==> config.mk <==
export PLATFORM = ihp-sg13g2
export DESIGN_NAME = bcd_mode_counter_flat
export DESIGN_NICKNAME = d
export VERILOG_FILES = /design/src/rtl/bcd_mode_counter_if.sv /design/src/rtl/bcd_mode_counter.sv /design/src/flat_wrapper.sv
export SDC_FILE = /design/constraint.sdc
export NUM_CORES = 1
export LEC_CHECK = 0
export BUFFER_PORTS_ARGS = -buffer_cell sg13g2_buf_2
export CAP_MARGIN = 15
export CORE_MARGIN = 30
export CORE_UTILIZATION = 53
export DETAILED_ROUTE_END_ITERATION = 16
export HOLD_SLACK_MARGIN = 0.12
export PLACE_DENSITY = 0.76
export SLEW_MARGIN = 20
export SYNTH_ARGS = -nofsm -noshare
export SYNTH_HDL_FRONTEND = slang
export SYNTH_SLANG_ARGS = --single-unit
==> constraint.sdc <==
create_clock -name clk -period 1.51 [get_ports clk]
set_input_delay 0.2265 -clock clk [delete_from_list [all_inputs] [get_ports clk]]
set_output_delay 0.2265 -clock clk [all_outputs]
set_load 0.01 [all_outputs]
==> src/rtl/bcd_mode_counter_if.sv <==
// bcd_mode_counter_if
//   Bus bundle for bcd_mode_counter. Control inputs (en, mode, step,
//   load_val) flow master -> slave; the count, wrap pulse and the
//   converted BCD / 7-segment display values flow slave -> master.
//   DIGITS  : number of BCD / 7-seg digits
//   MODULUS : count range 0..MODULUS-1
//   STEP_W  : width of the step input
interface bcd_mode_counter_if #(
   parameter int DIGITS  = 2,
   parameter int MODULUS = 100,
   parameter int STEP_W  = 4
);
   localparam int CW = $clog2(MODULUS);

   logic                  en;
   logic [1:0]            mode;
   logic [STEP_W-1:0]     step;
   logic [CW-1:0]         load_val;
   logic [CW-1:0]         count;
   logic                  wrap;
   logic [4*DIGITS-1:0]   bcd;
   logic [7*DIGITS-1:0]   hex;
   logic                  cvt_busy;

   modport master (
      output en, mode, step, load_val,
      input  count, wrap, bcd, hex, cvt_busy
   );

   modport slave (
      input  en, mode, step, load_val,
      output count, wrap, bcd, hex, cvt_busy
   );
endinterface

==> src/rtl/bcd_mode_counter.sv <==
// bcd_mode_counter
//   Modulo up/down/load counter with a variable step, followed by a
//   sequential shift-and-add-3 binary-to-BCD converter and an active-low
//   7-segment decoder per digit.
//   clk          : rising-edge clock
//   rst          : asynchronous active-high reset
//   bus.en       : count qualifier (hold when low)
//   bus.mode     : 00 hold, 01 up, 10 down, 11 load
//   bus.step     : step amount, saturated to MODULUS-1
//   bus.load_val : value taken on load (out of range loads 0)
//   bus.count    : binary count
//   bus.wrap     : one-cycle pulse after an up/down edge that wrapped
//   bus.bcd      : converted count, digit 0 in [3:0]
//   bus.hex      : active-low {g..a} per digit, digit 0 in [6:0]
//   bus.cvt_busy : converter in SHIFT or DONE
module bcd_mode_counter #(
   parameter int DIGITS  = 2,
   parameter int MODULUS = 100,
   parameter int STEP_W  = 4
) (
   input  logic             clk,
   input  logic             rst,
   bcd_mode_counter_if.slave bus
);
   localparam int CW    = $clog2(MODULUS);
   localparam int BW    = 4 * DIGITS;
   localparam int HW    = 7 * DIGITS;
   localparam int CNT_W = $clog2(CW + 1);

   localparam logic [CW:0]   MOD_X   = (CW+1)'(MODULUS);
   localparam logic [CW-1:0] MAX_S   = CW'(MODULUS - 1);
   localparam logic [HW-1:0] HEX_RST = {DIGITS{7'b1000000}};

   typedef enum logic [1:0] {S_IDLE, S_SHIFT, S_DONE} cvt_state_e;

   function automatic logic [6:0] seg7(input logic [3:0] d);
      case (d)
         4'd0:    seg7 = 7'b1000000;
         4'd1:    seg7 = 7'b1111001;
         4'd2:    seg7 = 7'b0100100;
         4'd3:    seg7 = 7'b0110000;
         4'd4:    seg7 = 7'b0011001;
         4'd5:    seg7 = 7'b0010010;
         4'd6:    seg7 = 7'b0000010;
         4'd7:    seg7 = 7'b1111000;
         4'd8:    seg7 = 7'b0000000;
         4'd9:    seg7 = 7'b0010000;
         default: seg7 = 7'b1111111;
      endcase
   endfunction

   // ---------------------------------------------------------------
   // Counter
   // ---------------------------------------------------------------
   logic [CW-1:0] count_q, count_d;
   logic          wrap_q, wrap_d;
   logic [CW-1:0] s_eff;
   logic [CW:0]   sum, sum_m, dn_wrap;

   always_comb begin
      if (32'(bus.step) > 32'(MODULUS - 1)) s_eff = MAX_S;
      else                                  s_eff = CW'(bus.step);

      // One extra bit so count+s and count+MODULUS-s never overflow.
      sum     = {1'b0, count_q} + {1'b0, s_eff};
      sum_m   = sum - MOD_X;
      dn_wrap = {1'b0, count_q} + MOD_X - {1'b0, s_eff};

      count_d = count_q;
      wrap_d  = 1'b0;
      if (bus.en) begin
         case (bus.mode)
            2'b01: begin
               if (sum >= MOD_X) begin
                  count_d = sum_m[CW-1:0];
                  wrap_d  = 1'b1;
               end else begin
                  count_d = sum[CW-1:0];
               end
            end
            2'b10: begin
               if (count_q >= s_eff) begin
                  count_d = count_q - s_eff;
               end else begin
                  count_d = dn_wrap[CW-1:0];
                  wrap_d  = 1'b1;
               end
            end
            2'b11: count_d = ({1'b0, bus.load_val} < MOD_X) ? bus.load_val : '0;
            default: ;
         endcase
      end
   end

   always_ff @(posedge clk or posedge rst) begin
      if (rst) begin
         count_q <= '0;
         wrap_q  <= 1'b0;
      end else begin
         count_q <= count_d;
         wrap_q  <= wrap_d;
      end
   end

   // ---------------------------------------------------------------
   // Binary-to-BCD converter
   // shadow holds the last value fully converted; a mismatch with count
   // in IDLE starts a new pass. cap holds the value being converted so
   // the display only ever shows something count really held.
   // ---------------------------------------------------------------
   cvt_state_e       state_q, state_d;
   logic [CW-1:0]    shadow_q, shadow_d;
   logic [CW-1:0]    cap_q, cap_d;
   logic [CW-1:0]    sreg_q, sreg_d;
   logic [BW-1:0]    acc_q, acc_d;
   logic [CNT_W-1:0] cnt_q, cnt_d;
   logic [BW-1:0]    bcd_q, bcd_d;
   logic [HW-1:0]    hex_q, hex_d;
   logic [BW-1:0]    adj;

   always_comb begin
      state_d  = state_q;
      shadow_d = shadow_q;
      cap_d    = cap_q;
      sreg_d   = sreg_q;
      acc_d    = acc_q;
      cnt_d    = cnt_q;
      bcd_d    = bcd_q;
      hex_d    = hex_q;
      adj      = acc_q;

      case (state_q)
         S_IDLE: begin
            if (count_q != shadow_q) begin
               cap_d   = count_q;
               sreg_d  = count_q;
               acc_d   = '0;
               cnt_d   = CNT_W'(CW);
               state_d = S_SHIFT;
            end
         end
         S_SHIFT: begin
            for (int i = 0; i < DIGITS; i++) begin
               if (acc_q[4*i +: 4] >= 4'd5) adj[4*i +: 4] = acc_q[4*i +: 4] + 4'd3;
            end
            {acc_d, sreg_d} = {adj[BW-2:0], sreg_q, 1'b0};
            cnt_d = cnt_q - CNT_W'(1);
            if (cnt_q == CNT_W'(1)) state_d = S_DONE;
         end
         S_DONE: begin
            bcd_d = acc_q;
            for (int i = 0; i < DIGITS; i++) hex_d[7*i +: 7] = seg7(acc_q[4*i +: 4]);
            shadow_d = cap_q;
            state_d  = S_IDLE;
         end
         default: state_d = S_IDLE;
      endcase
   end

   always_ff @(posedge clk or posedge rst) begin
      if (rst) begin
         state_q  <= S_IDLE;
         shadow_q <= '0;
         cap_q    <= '0;
         sreg_q   <= '0;
         acc_q    <= '0;
         cnt_q    <= '0;
         bcd_q    <= '0;
         hex_q    <= HEX_RST;
      end else begin
         state_q  <= state_d;
         shadow_q <= shadow_d;
         cap_q    <= cap_d;
         sreg_q   <= sreg_d;
         acc_q    <= acc_d;
         cnt_q    <= cnt_d;
         bcd_q    <= bcd_d;
         hex_q    <= hex_d;
      end
   end

   assign bus.count    = count_q;
   assign bus.wrap     = wrap_q;
   assign bus.bcd      = bcd_q;
   assign bus.hex      = hex_q;
   assign bus.cvt_busy = (state_q != S_IDLE);
endmodule

==> src/flat_wrapper.sv <==
// flat-port wrapper written by rule: the top's interface ports become plain ports
module bcd_mode_counter_flat 
#(
   parameter int DIGITS  = 2,
   parameter int MODULUS = 100,
   parameter int STEP_W  = 4
)
  (clk, rst, bus_en, bus_mode, bus_step, bus_load_val, bus_count, bus_wrap, bus_bcd, bus_hex, bus_cvt_busy);
  bcd_mode_counter_if #(.DIGITS(DIGITS), .MODULUS(MODULUS), .STEP_W(STEP_W)) bus_i ();
  input  logic clk;
  input  logic rst;
  input wire logic [$bits(bus_i.en)-1:0] bus_en;
  input wire logic [$bits(bus_i.mode)-1:0] bus_mode;
  input wire logic [$bits(bus_i.step)-1:0] bus_step;
  input wire logic [$bits(bus_i.load_val)-1:0] bus_load_val;
  output wire logic [$bits(bus_i.count)-1:0] bus_count;
  output wire logic [$bits(bus_i.wrap)-1:0] bus_wrap;
  output wire logic [$bits(bus_i.bcd)-1:0] bus_bcd;
  output wire logic [$bits(bus_i.hex)-1:0] bus_hex;
  output wire logic [$bits(bus_i.cvt_busy)-1:0] bus_cvt_busy;
  assign bus_i.en = bus_en;
  assign bus_i.mode = bus_mode;
  assign bus_i.step = bus_step;
  assign bus_i.load_val = bus_load_val;
  assign bus_count = bus_i.count;
  assign bus_wrap = bus_i.wrap;
  assign bus_bcd = bus_i.bcd;
  assign bus_hex = bus_i.hex;
  assign bus_cvt_busy = bus_i.cvt_busy;
  bcd_mode_counter #(.DIGITS(DIGITS), .MODULUS(MODULUS), .STEP_W(STEP_W)) u_core (.clk(clk), .rst(rst), .bus(bus_i));
endmodule
# Word-level counts from Yosys, hierarchy flattened
# Memory sizes are Yosys's and may differ from the RTL's. A register that Yosys moved wholly into a read port is not among the register bits.
# Index checks and enable logic that the tools add are counted.
# word_totals
reg_bits,50
romBits,224
out_inout_bits,31
n_memories,2
# classes
n_addsub,8
n_lt_le_gt_ge,5
eq_ne,9
muxes,19
reduce_logical,8
# mem_list
memory,words,word_bits,rd,rd_clocked_by_memory_dff,write_ports,line,text
(no name shown),16,7,1,1,0,bcd_mode_counter.sv:37,case (d)
(no name shown),16,7,1,1,0,bcd_mode_counter.sv:37,
# op_table
operator,n
7-bit two-way mux,4
7-bit case mux with 3 select lines,1
8-bit case mux with 2 select lines,1
7-bit case mux with 2 select lines,1
7-bit by 4-bit subtractor with 7-bit output,2
7-bit by 4-bit adder with 8-bit output,1
4-bit by 3-bit >= comparator with 1-bit output (second input constant),2
8-bit by 7-bit >= comparator with 1-bit output (second input constant),1
8-bit two-way mux,1
2-bit AND reduction,4
7-bit adder (second input constant),1
7-bit by 4-bit >= comparator with 1-bit output,1
7-bit < comparator (second input constant),1
7-bit != test,1
7-bit subtractor (second input constant),1
2-bit == test (second input constant),3
3-bit two-way mux,2
3-bit case mux with 2 select lines,1
4-bit by 2-bit adder with 4-bit output (second input constant),1
2-bit by 1-bit == test with 1-bit output (second input constant),2
2-bit two-way mux,2
4-bit two-way mux,1
2-bit by 1-bit != test with 1-bit output (second input constant),2
2-bit case mux with 2 select lines,1
other kinds (8),11

# Logic depth before layout (Yosys ltp)
# Gate-level depths: netlist of the first run.
# depth
depth_word,5
mapped_depth,10

# Worst setup path before layout of the first run
# No wires, ideal clock.
# synth_path
kind,reg2reg
from,reg u_core.count_q[1] (netlist: u_core.bus.count[1])
to,reg u_core.count_q[4] (netlist: u_core.bus.count[4])
setup_ns,0.126
arrival_time_ns,1.250
required_ns,1.384
slack_ns,0.135
stages_incl_launch_ff,10
path_buffers,1
period_less_slack_ns,1.375
cell_sequence,dfrbpq_1 -> buf_16 -> a22oi_1 -> o21ai_1 -> a21o_1 -> nand4_1 -> nor4_1 -> nand3b_1 -> a21oi_2 -> nor3_2
# synth_via
elab_chain_len,4
elab_cells_between_ends,10
cone_classes,add/sub: 5; order compare: 2; mux: 3
# synth_lines
element,line,text
from (decl),bcd_mode_counter.sv:55,"logic [CW-1:0] count_q, count_d;"
from (signal assigned),bcd_mode_counter.sv:100,count_q <= count_d;
7-bit adder or 7-bit by 4-bit adder with 8-bit output (tied branches),"bcd_mode_counter.sv:67, bcd_mode_counter.sv:65",
7-bit by 4-bit subtractor with 7-bit output (tied with other cells),bcd_mode_counter.sv:67,"dn_wrap = {1'b0, count_q} + MOD_X - {1'b0, s_eff};"
7-bit two-way mux (on tied branches),"bcd_mode_counter.sv:82, bcd_mode_counter.sv:74",
7-bit case mux with 3 select lines *,bcd_mode_counter.sv:72,case (bus.mode)
# Every way passes the cells marked *; elsewhere a longest branch is shown, timed or not.
# A chain may end at the register's enable or synchronous reset.

# Worst setup path in the final report of the first run
# layout_path
from,reg u_core.count_q[3] (netlist: u_core.bus.count[3])
to,reg u_core.count_q[3] (netlist: u_core.bus.count[3])
# Same word-level chain as after synthesis.

==> results by group, run 1 <==
Yosys
  – Syn avg cell area: 15.3 sq um
  – Largest cells by area after synthesis: dfrbpq_1, o21ai_1, mux2_1, a21oi_1, nand2_1
  – Part of the Yosys area used for sequential elements: between 40 and 50%
  – Unique cell type count in the Yosys netlist: 35
  – Yosys reg bits: 64
  – Synth warn: 1
  – Mapped Nets: about 480
  – Post-synthesis simple-gate area fraction: 19.3%
  – Largest family of logic cells by synthesized area: simple AND/OR/NAND/NOR gates
  – Xor-xnor portion of the synthesized cell area: 3.71%
  – Post-synthesis mux area share: 4.89%
  – Compound-Gate Fraction of Synth Area: 18.7%
  – Share of the synthesized area in the top cell type: 44.5%
  – Synth Cell Area: 7050 sq um
  – Mapped Cells: 462
  – Area leader, netlist: dfrbpq_1

Floorplan
  – Die W: 175 um
  – Row cnt: 30
  – Core Box Area: ~13,000 sq um
  – Initial Util: 54.2%
  – TAP cells: 0
  – Die ar.: 30,700 sq um
  – Die H: 175 um
  – Top-Level Pins: 47

GRT
  – GRT Max-Usage Layer: Metal2
  – Metal3 Track Usage GR: 9.37%
  – Largest net degree at the start of global routing: 17
  – GR Util All Layers: 6.30%
  – Grt ovf: 0
  – Metal4 usage in global routing: 0.130%
  – GR Layer Usage Metal2: 16.5%
  – Via count of the first global-routing pass: 3,604
  – Global-route wire length before repair: 22.5 mm
  – Initial antenna violation count: 0

Placement
  – Setup WS pre-CTS: roughly 26 ps
  – I/O Buffers: 46
  – Placed wire-length estimate: around 11 mm
  – GP Congestion: 0.509

CTS
  – Skew-Pair Late Insertion Delay: 340 ps
  – CTS Buffer Depth: 2
  – H-tree depth: 4
  – CTS clock-pin slew for the worst setup and hold paths: 30 ps
  – Clock Sinks: 64
  – CTS Buf Count: 17
  – CTS tree: done
  – Root Buffer Master: buf_4

Route
  – # DRC: 0
  – Detail Route Antenna Nets: 0
  – Length of routed Metal3 wiring: 6.00 mm
  – WL final: 14.1 mm
  – Initial DRC Count: between 200 and 250
  – Via density: 6.48
  – Drt pass-1 iters: 4
  – Mean routed wirelength per cell: ~25 um
  – Via count: 3,618
  – DR WL Metal4: 573 um
  – Metal2 Wirelength: 7.53 mm

Power
  – Sw Share: 29.9%
  – Sequential share of power: 48.7%
  – Clock power frac: 17.3%
  – Pwr Density: 908 nW/um^2
  – Cell internal pwr: 5120 uW
  – Comb pwr share: 34.0%
  – Sw power: 2190 uW
  – VDD IR max: 7880 uV
  – PnR Total Power: 7310 uW
  – Static Leak: 0.360 uW

STA
  – Max Slew Vio Count: 0
  – Pins over their fanout limit: 1
  – Max frequency: 0.712 GHz
  – Final hold viol count: 0
  – Final period util: 93.1%
  – Worst slew pin tran: 399 ps
  – Minimum clock period: 1410 ps
  – Slew HR: 84.1%
  – Final Worst Setup Slack: between 100 and 150 ps
  – Clock skew: 6.44 ps
  – Final Setup Violations: 0
  – Fin Setup TNS: 0 ps

Setup path
  – Reg2reg end: u_core.bus.count[3]$_DFFE_PP0P_
  – Crit start category: register
  – Critical R2R Launch: u_core.bus.count[3]$_DFFE_PP0P_
  – CP arrival: between 1500 and 2000 ps
  – Crit. End Element: register
  – Crit Path Category: register to register
  – R2R Setup Slk: roughly 100 ps
  – Max FO, Critical Path: 7
  – Required @ worst endpoint: 1720 ps
  – Worst Reg-to-Reg Cells: 8

Worst hold path
  – Worst Hold Launch: bus_load_val[1]
  – Hold Path Sink: u_core.bus.count[1]$_DFFE_PP0P_
  – Hold/Removal Path Class: input pin to register
  – Hold Path Depth: 3

Final layout
  – Proportion of layout cells with a drive suffix above 1: 14.9%
  – Inserted Diodes: 0
  – Area grow syn2layout: 14.1%
  – Nets: between 500 and 600

Flow run
  – Max-cap violation count: 0

Status
  – Failing checks: max-fanout violations
  – Status: complete, but fails checks
-- through the flow --
stage | hold slack, ps | area (sq um) | std cells | utilization [%]
floorplan | 263 | 7050 | 462 | -
global placement | 272 | 7590 | 537 | 58.3
detailed placement | 274 | 7600 | 538 | 58.4
CTS | 135 | 8020 | 557 | 61.7
global route | 143 | 8050 | 558 | 61.9
finish | 160 | 8050 | 558 | 61.9
-- cell type report --
cell class / instances / area [sq um]
fill: 674 / 4960
multi-input combinational: 325 / 3290
inverter: 29 / 160
timing repair buffer: 123 / 1060
clock buffer: 17 / 392
sequential: 64 / 3140
-- kinds of logic after synthesis --
group | count (synthesis)
buffers and inverters | 73
flip-flops | 64
AND/OR/NAND/NOR | 154
AO/OA/AOI/OAI | 134
XOR/XNOR | 18
multiplexers | 19
-- power by group through the flow --
stage                     clock network, uW  registers (uW)  logic, uW
final                                  1260            3560       2480
after detailed placement                  0            3590       2450
after CTS                              1290            3570       2470
after global placement                    0            3560       2380
after floorplan                           0            3440       1740
after global routing                   1360            3620       2750
-- worst max-delay path, cell delays in order, from the launching register on --
cell      delay (ps)
dfrbpq_1         280
inv_1             80
nor2_1           230
a21oi_1          130
o21ai_1          130
nand3_1          120
xnor2_1          120
a221oi_1         140
o21ai_1           70
-- cell usage after synthesis, drive strengths merged --
library cell  count
a221oi            6
nor3             18
or2               5
and2              4
o21ai            64
nand2            41
dfrbpq           64
nor2b            12
or4               2
nand3b            2
and3              4
a22oi            22
nand3            12
nor4              7
or3               1
xor2             11
a21o              7
nand4             5
and4              2
nand2b           10
inv              29
mux2             19
buf              44
a21oi            35
xnor2             7
nor2             29
-- worst max path at each step --
stage,from,end,slack [ps],cells past startpoint
floorplan,u_core.bus.count[1]$_DFFE_PP0P_,u_core.bus.count[4]$_DFFE_PP0P_,130,9
global placement,bus_step[0],u_core.bus.count[4]$_DFFE_PP0P_,60,9
detailed placement,bus_step[0],u_core.bus.count[4]$_DFFE_PP0P_,30,9
CTS,u_core.bus.count[0]$_DFFE_PP0P_,u_core.acc_q[6]$_DFFE_PP0P_,10,8
global route,u_core.bus.count[1]$_DFFE_PP0P_,u_core.bus.count[5]$_DFFE_PP0P_,-0.8,9
finish,u_core.bus.count[3]$_DFFE_PP0P_,u_core.bus.count[3]$_DFFE_PP0P_,100,8
-- per-layer routing --
metal | part of all wire [%] | vias up
Metal1 | - | 1846
Metal2 | 53 | 1650
Metal3 | 43 | 122
Metal4 | 4.1 | 0
Metal5 | 0 | -
-- layout by cell type (no fill, tap or decap), types with 4 or more instances in the layout --
cell and count:
or2_1 5, nor2b_1 11, and2_1 4, mux2_1 19
o21ai_1 64, nor4_1 6, nor3_1 17, xor2_1 11
buf_8 19, nand4_1 5, buf_1 64, a21o_1 6
inv_1 28, nand3_1 12, xnor2_1 7, a221oi_1 6
dfrbpq_1 63, a22oi_1 22, buf_2 53, and3_1 4
nand2b_1 10, a21oi_1 34, nand2_1 40, nor2_1 28
-- sequential cells by signal, indices dropped and copies added (netlist names) --
register and count:
u_core.bus.hex 14, u_core.sreg_q 7, u_core.cap_q 7, u_core.cnt_q 3
u_core.shadow_q 7, u_core.state_q 2, u_core.bus.bcd 8, u_core.bus.count 7
u_core.acc_q 8, u_core.bus.wrap 1
-- what timing repair did --
| item | in CTS | in global routing |
|---|---|---|
| resized for setup | 0 | 4 |
| setup endpoints to repair | 0 | 28 |
| hold buffers | 2 | 0 |
| setup buffers | 0 | 1 |
| hold endpoints to repair | 2 | 0 |
Note: power is estimated with default switching activity, not from simulation.
==> inputs of run 2 (changes only) <==
PLACE_DENSITY = 0.85   (was 0.76)
==> run 2 against run 1 <==
Effect of this change:
- the flow still finishes with violations (max-fanout violations)
- via count up 4.5%
- combinational power down 2%
- cell count up 0.36%
- clock skew down 1.8 ps
- critical path type unchanged
- highest routed layer is now Metal5
==> results by group, run 2 (synthesized netlist as in run 1, its figures left out) <==
Floorplan
  – Top-Level Pins: 47 (unchanged)
  – TAP cells: 0 (unchanged)
  – Core Box Area: 13,000 sq um (unchanged)
  – Die ar.: 30,700 sq um (unchanged)
  – Die W: 175 um (unchanged)
  – Row cnt: 30 (unchanged)
  – Initial Util: 54.2% (unchanged)
  – Die H: 175 um (unchanged)

CTS
  – Root Buffer Master: buf_4
  – CTS Buffer Depth: 2 (unchanged)
  – CTS tree: done
  – CTS Buf Count: 17 (unchanged)
  – Skew-Pair Late Insertion Delay: 330 ps (about the same)
  – H-tree depth: 4 (unchanged)
  – CTS clock-pin slew for the worst setup and hold paths: 30 ps (about the same)
  – Clock Sinks: 64 (unchanged)

Route
  – Initial DRC Count: 276 (+16%)
  – WL final: 14.0 mm (-0.69%)
  – Via count: 3,782 (+4.5%)
  – # DRC: 0 (unchanged)
  – Drt pass-1 iters: 4 (unchanged)
  – Detail Route Antenna Nets: 0 (unchanged)
  – Via density: 6.75 (+4.2%)
  – Mean routed wirelength per cell: 25.0 um (-1.0%)

Setup path
  – Reg2reg end: u_core.bus.wrap$_DFF_PP0_
  – R2R Setup Slk: 80 ps (-30 ps)
  – Crit. End Element: register
  – Worst Reg-to-Reg Cells: 8 (unchanged)
  – Max FO, Critical Path: 8 (+1)
  – CP arrival: 1620 ps (about the same)
  – Required @ worst endpoint: 1700 ps (-20 ps)
  – Critical path origin: u_core.bus.count[1]$_DFFE_PP0P_
  – Crit Path Category: register to register
  – Crit start category: register
  – Critical R2R Launch: u_core.bus.count[1]$_DFFE_PP0P_

Placement
  – I/O Buffers: 46 (unchanged)
  – Placed wire-length estimate: 10.9 mm (about the same)
  – GP Congestion: 0.528 (+3.7%)
  – Inst Count DP: 536 (-0.37%)

STA
  – Max Slew Vio Count: 0 (unchanged)
  – Pins over their fanout limit: 1 (unchanged)
  – Final Setup Violations: 0 (unchanged)
  – Slew HR: 90.3% (+6.2 points)
  – Final period util: 95.0% (+1.9 points)
  – Final hold viol count: 0 (unchanged)
  – Max frequency: 0.697 GHz (-2.0%)
  – RSZ-0062 raised after global routing: yes
  – Minimum clock period: 1430 ps (+28.7 ps)
  – Clock skew: 4.61 ps (-1.82 ps)
  – Worst slew pin tran: 244 ps (-155 ps)

Final layout
  – Finished Core Util: 61.6% (-0.27 points)
  – Inserted Diodes: 0 (unchanged)
  – Commonest non-fill, non-tap cell in the layout: buf_1
  – Most frequent cells in the layout: buf_1, o21ai_1, dfrbpq_1
  – Post-Layout Cell Count: 560 (+0.36%)
  – Proportion of layout cells with a drive suffix above 1: 14.5% (-0.41 points)
  – Filler Cell Count: 683 (+1.3%)
  – Area grow syn2layout: 13.6%
  – Number of flip-flops under the largest register name: 14 (unchanged)
  – Nets: 578 (+0.35%)

GRT
  – Global-route wire length before repair: 22.1 mm (-2.0%)
  – Initial antenna violation count: 0 (unchanged)
  – Largest net degree at the start of global routing: 17 (unchanged)
  – GR Util All Layers: 6.09% (-0.21 points)
  – Grt ovf: 0 (unchanged)
  – Via count of the first global-routing pass: 3,496 (-3.0%)

Power
  – VDD IR max: 8240 uV (+4.5%)
  – Pwr Density: 900 nW/um^2 (-0.83%)
  – Static Leak: 0.358 uW (-0.52%)

Worst hold path
  – Hold/Removal Path Class: input pin to register
  – Hold Path Depth: 3 (unchanged)
  – Worst Hold Launch: bus_load_val[1]
  – Hold Path Sink: u_core.bus.count[1]$_DFFE_PP0P_

Status
  – Failing checks: max-fanout violations
  – Status: complete, but fails checks

Flow run
  – Max-cap violation count: 0 (unchanged)
run 2: report_power, final:
part / switching [uW] / total (uW) / internal [uW]
combinational: 1390 / 2440 / 1050
sequential: 322 / 3530 / 3210
clock: 451 / 1250 / 795
total: 2170 / 7220 / 5050
run 2: final cells by class:
| cell class | count | area (sq um) | share of cell area (%) |
|---|---|---|---|
| Timing Repair Buffer | 125 | 1030 | 12.8 |
| Clock buffer | 17 | 392 | 4.89 |
| Sequential cell | 64 | 3140 | 39.2 |
| Inverter | 29 | 160 | 1.99 |
| Multi-Input combinational cell | 325 | 3290 | 41.1 |
run 2: per-stage QoR:
stage | area, sq um | hold slack (ps) | TNS (ps) | worst slack [ps] | power (uW)
2_1_floorplan | 7050 | 263 | 0 | 135 | 5180
6_report | 8010 | 164 | 0 | 75.8 | 7220
5_1_grt | 8010 | 166 | -62.6 | -38.5 | 7610
3_5_place_dp | 7530 | 275 | 0 | 17.9 | 5920
3_3_place_gp | 7530 | 271 | 0 | 40.2 | 5790
4_1_cts | 7970 | 141 | 0 | 23.9 | 7200
run 2: timing repair:
| item | 4_1_cts | 5_1_grt |
|---|---|---|
| hold endpoints to repair | 5 | 0 |
| resized for setup | 0 | 6 |
| hold buffers | 3 | 0 |
| setup endpoints to repair | 0 | 19 |
| setup buffers | 0 | 4 |
run 2: how the worst max path moves through the flow:
stage,end,slack [ps],cells past startpoint
final,u_core.bus.wrap$_DFF_PP0_,80,8
after global routing,u_core.bus.count[3]$_DFFE_PP0P_,-40,8
after CTS,u_core.bus.wrap$_DFF_PP0_,20,8
after detailed placement,u_core.bus.wrap$_DFF_PP0_,20,9
after global placement,u_core.bus.wrap$_DFF_PP0_,40,9
after floorplan,u_core.bus.count[4]$_DFFE_PP0P_,130,9
run 2: worst max-delay path, cell delays in order, from the launching register on:
cell	delay, ps
dfrbpq_2	230
a22oi_1	110
o21ai_1	220
a21o_2	190
and3_2	180
o21ai_1	110
a21oi_1	90
a22oi_1	80
nor2b_1	100
run 2: layer usage:
| metal | track usage [%] | vias up | routed length [um] |
|---|---|---|---|
| Metal1 | - | 1853 | - |
| Metal2 | 15.8 | 1730 | 7210 |
| Metal5 | 0 | - | 62 |
| Metal3 | 9.08 | 187 | 5890 |
| Metal4 | 0.245 | 12 | 835 |
==> inputs of run 3 (changes only) <==
ABC_AREA = 1   (was not set)
BUFFER_PORTS_ARGS = -buffer_cell sg13g2_buf_4   (was -buffer_cell sg13g2_buf_2)
CORE_UTILIZATION = 52   (was 53)
MAX_ROUTING_LAYER = Metal4   (was not set)
==> run 3 against run 2 <==
Effect of this change:
- the run still ends with max-fanout violations unresolved
- flip-flop and latch count unchanged
- via count down 16%
- cell count down 5.7%
- cell area down 4.9%
- fmax down 0.90%
- critical path depth up 5
- routed wire length down 15%
- register-to-register slack about the same
- clock power about the same
- highest routed layer is now Metal4
==> results by group, run 3 <==
Status
  – Status: complete, but fails checks
  – Failing checks: max-fanout violations

STA
  – Max Slew Vio Count: 0 (unchanged)
  – Fin Setup TNS: 0 ps (unchanged)
  – Final Setup Violations: 0 (unchanged)
  – Slew HR: 90.2% (about the same)
  – Hold slack: 159 ps (-4.93 ps)
  – Final hold viol count: 0 (unchanged)
  – Clock skew: 4.14 ps (-0.476 ps)
  – Pins over their fanout limit: 1 (unchanged)
  – RSZ-0062 raised after global routing: yes
  – Final period util: 95.8% (+0.86 points)
  – Worst slew pin tran: 245 ps (+1.54 ps)
  – Max frequency: 0.691 GHz (-0.90%)
  – Final Worst Setup Slack: 62.9 ps (-13.0 ps)
  – Minimum clock period: 1450 ps (+13.0 ps)

GRT
  – Largest net degree at the start of global routing: 17 (unchanged)
  – Metal4 usage in global routing: 0.0314% (-0.21 points)
  – Via count of the first global-routing pass: 3,052 (-13%)
  – Grt ovf: 0 (unchanged)
  – GR Util All Layers: 7.85% (+1.8 points)
  – Global-route wire length before repair: 18.6 mm (-16%)
  – Initial antenna violation count: 0 (unchanged)
  – Metal3 Track Usage GR: 8.80% (-0.28 points)
  – GRT Max-Usage Layer: Metal2
  – GR Layer Usage Metal2: 14.5% (-1.4 points)

Setup path
  – Crit. End Element: register
  – Reg2reg end: u_core.bus.count[2]$_DFFE_PP0P_
  – CP peak stage delay: 200 ps (-30 ps)
  – Most used cell, CP: nor2_2
  – Max FO, Critical Path: 6 (-2)
  – R2R Setup Slk: 60 ps (about the same)
  – Crit Path Category: register to register
  – Required @ worst endpoint: 1720 ps (+20 ps)
  – Critical R2R Launch: u_core.bus.count[1]$_DFFE_PP0P_
  – Worst Reg-to-Reg Cells: 13 (+5)
  – CP max stage cell: dfrbpq_2
  – Crit-path cells: xor2_1, buf_2, nor2_2, a21oi_2, nor2_2, nor2_2, nor2_2, nor2_2, nand2_2, nor2_2, xnor2_1, a21oi_1, a21oi_1
  – CP arrival: 1660 ps (+40 ps)
  – Crit start category: register

Yosys
  – Share of the synthesized area in the top cell type: 51.1% (+6.6 points)
  – Compound-Gate Fraction of Synth Area: 16.2% (-2.5 points)
  – Mapped Nets: 436 (-8.8%)
  – Post-synthesis mux area share: 0.296% (-4.6 points)
  – Xor-xnor portion of the synthesized cell area: 4.97% (+1.3 points)
  – Synth Cell Area: 6140 sq um (-13%)
  – Largest family of logic cells by synthesized area: simple AND/OR/NAND/NOR gates
  – Top FF cell, synth: dfrbpq_1
  – Mapped Cells: 420 (-9.1%)
  – Yosys reg bits: 64 (unchanged)
  – Most frequent cell after synthesis: inv_1
  – Synth warn: 1 (unchanged)
  – Post-synthesis simple-gate area fraction: 20.2% (+0.95 points)
  – Part of the Yosys area used for sequential elements: 51.1% (+6.6 points)
  – Syn avg cell area: 14.6 sq um (-4.3%)
  – Unique cell type count in the Yosys netlist: 26 (-26%)
  – Area leader, netlist: dfrbpq_1
  – Top post-synthesis cells by count: inv_1, dfrbpq_1, nand2_1
  – Largest cells by area after synthesis: dfrbpq_1, o21ai_1, nand2_1, inv_1, a21oi_1

Final layout
  – Most frequent cells in the layout: inv_1, dfrbpq_1, nand2_1
  – Area grow syn2layout: 24.2%
  – Nets: 546 (-5.5%)
  – Finished Core Util: 66.7% (+5.1 points)
  – Fin area: 7620 sq um (-4.9%)
  – Number of flip-flops under the largest register name: 14 (unchanged)
  – Filler Cell Count: 567 (-17%)
  – Inserted Diodes: 0 (unchanged)
  – Proportion of layout cells with a drive suffix above 1: 19.3% (+4.9 points)
  – Commonest non-fill, non-tap cell in the layout: inv_1

CTS
  – H-tree depth: 4 (unchanged)
  – Clock Sinks: 64 (unchanged)
  – CTS clock-pin slew for the worst setup and hold paths: 30 ps (about the same)
  – Skew-Pair Late Insertion Delay: 330 ps (about the same)
  – CTS tree: done
  – CTS Buffer Depth: 2 (unchanged)
  – Root Buffer Master: buf_4
  – CTS Buf Count: 17 (unchanged)

Route
  – # DRC: 0 (unchanged)
  – Mean routed wirelength per cell: 22.7 um (-9.4%)
  – Initial DRC Count: 230 (-17%)
  – Drt pass-1 iters: 4 (unchanged)
  – WL final: 12.0 mm (-15%)
  – Via density: 6.00 (-11%)
  – Via count: 3,170 (-16%)
  – Detail Route Antenna Nets: 0 (unchanged)

Floorplan
  – Row cnt: 28 (-6.7%)
  – Top-Level Pins: 47 (unchanged)
  – Initial Util: 53.7% (-0.52 points)
  – Die ar.: 28,400 sq um (-7.5%)
  – Core Box Area: 11,400 sq um (-12%)
  – Die W: 169 um (-3.8%)
  – Die H: 169 um (-3.8%)
  – TAP cells: 0 (unchanged)

Power
  – Static Leak: 0.289 uW (-19%)
  – VDD IR max: 9910 uV (+20%)
  – Pwr Density: 960 nW/um^2 (+6.6%)

Placement
  – I/O Buffers: 46 (unchanged)
  – Placed wire-length estimate: 9.03 mm (-17%)
  – Area post-placement: 7010 sq um (-6.9%)
  – Setup WS pre-CTS: -80.9 ps (-98.9 ps)
  – GP Congestion: 0.633 (+20%)

Worst hold path
  – Worst Hold Launch: bus_mode[1]
  – Hold Path Sink: u_core.bus.count[6]$_DFFE_PP0P_
  – Hold Path Depth: 4 (+1)
  – Hold/Removal Path Class: input pin to register

Flow run
  – Max-cap violation count: 0 (unchanged)
## run 3: changes by cell type after synthesis, sizes merged, moves of 7 or more
| cell | before | now |
|---|---|---|
| inv | 29 | 69 |
| nor2b | 12 | 2 |
| a22oi | 22 | 12 |
| o21ai | 64 | 45 |
| nand2b | 10 | 3 |
| nand3 | 12 | 19 |
| nand2 | 41 | 65 |
| buf | 44 | 9 |
| nor3 | 18 | 6 |
| mux2 | 19 | 1 |
| nor2 | 29 | 52 |
## run 3: routing by layer
| layer | routed length [um] | vias up |
|---|---|---|
| Metal1 | - | 1636 |
| Metal2 | 6290 | 1415 |
| Metal3 | 5140 | 119 |
| Metal4 | 535 | 0 |
| Metal5 | 0 | - |
## run 3: power breakdown
group          switching (uW)  total [uW]  internal, uW
combinational            1350        2460          1110
sequential                286        3610          3320
clock                     454        1250           797
total                    2090        7320          5220
## run 3: logic make-up after synthesis
logic type             Yosys count
XOR/XNOR                        21
flip-flops                      64
AO/OA/AOI/OAI                  104
buffers and inverters           78
AND/OR/NAND/NOR                152
multiplexers                     1
## run 3: stage by stage
stage / std cells / power (uW)
finish: 528 / 7320
global placement: 491 / 5840
global route: 528 / 7730
floorplan: 420 / 5000
CTS: 513 / 7230
detailed placement: 491 / 5940
## run 3: what timing repair did
item / CTS / global route
gates resized for setup: 1 / 15
setup buffers: 2 / 15
hold endpoints to repair: 2 / 0
hold buffers: 3 / 0
setup endpoints to repair: 1 / 7
pin swaps: 1 / 9
## run 3: worst max path at each step
stage / startpoint / endpoint / depth (start not counted)
global route: u_core.bus.count[1]$_DFFE_PP0P_ / u_core.bus.count[3]$_DFFE_PP0P_ / 14
CTS: u_core.bus.count[0]$_DFFE_PP0P_ / u_core.bus.count[3]$_DFFE_PP0P_ / 16
global placement: bus_step[1] / u_core.bus.count[6]$_DFFE_PP0P_ / 16
floorplan: u_core.bus.count[1]$_DFFE_PP0P_ / u_core.bus.count[3]$_DFFE_PP0P_ / 14
finish: u_core.bus.count[1]$_DFFE_PP0P_ / u_core.bus.count[2]$_DFFE_PP0P_ / 13
detailed placement: bus_step[1] / u_core.bus.count[3]$_DFFE_PP0P_ / 16
## run 3: layout make-up
type,instances,area [sq um],area share [%]
flip-flops and latches,64,3140,41.2
multi-input cells,278,2600,34.1
repair buffers,100,1110,14.6
clock buffers,17,392,5.14
inverters,69,379,4.98
## run 3: worst max-delay path, delay by kind of cell (launching register included)
kind	cells	cell delay, ps
xor+xnor	2	260
compound gates	3	250
flops	1	200
simple gates	7	500
buf+inv	1	120
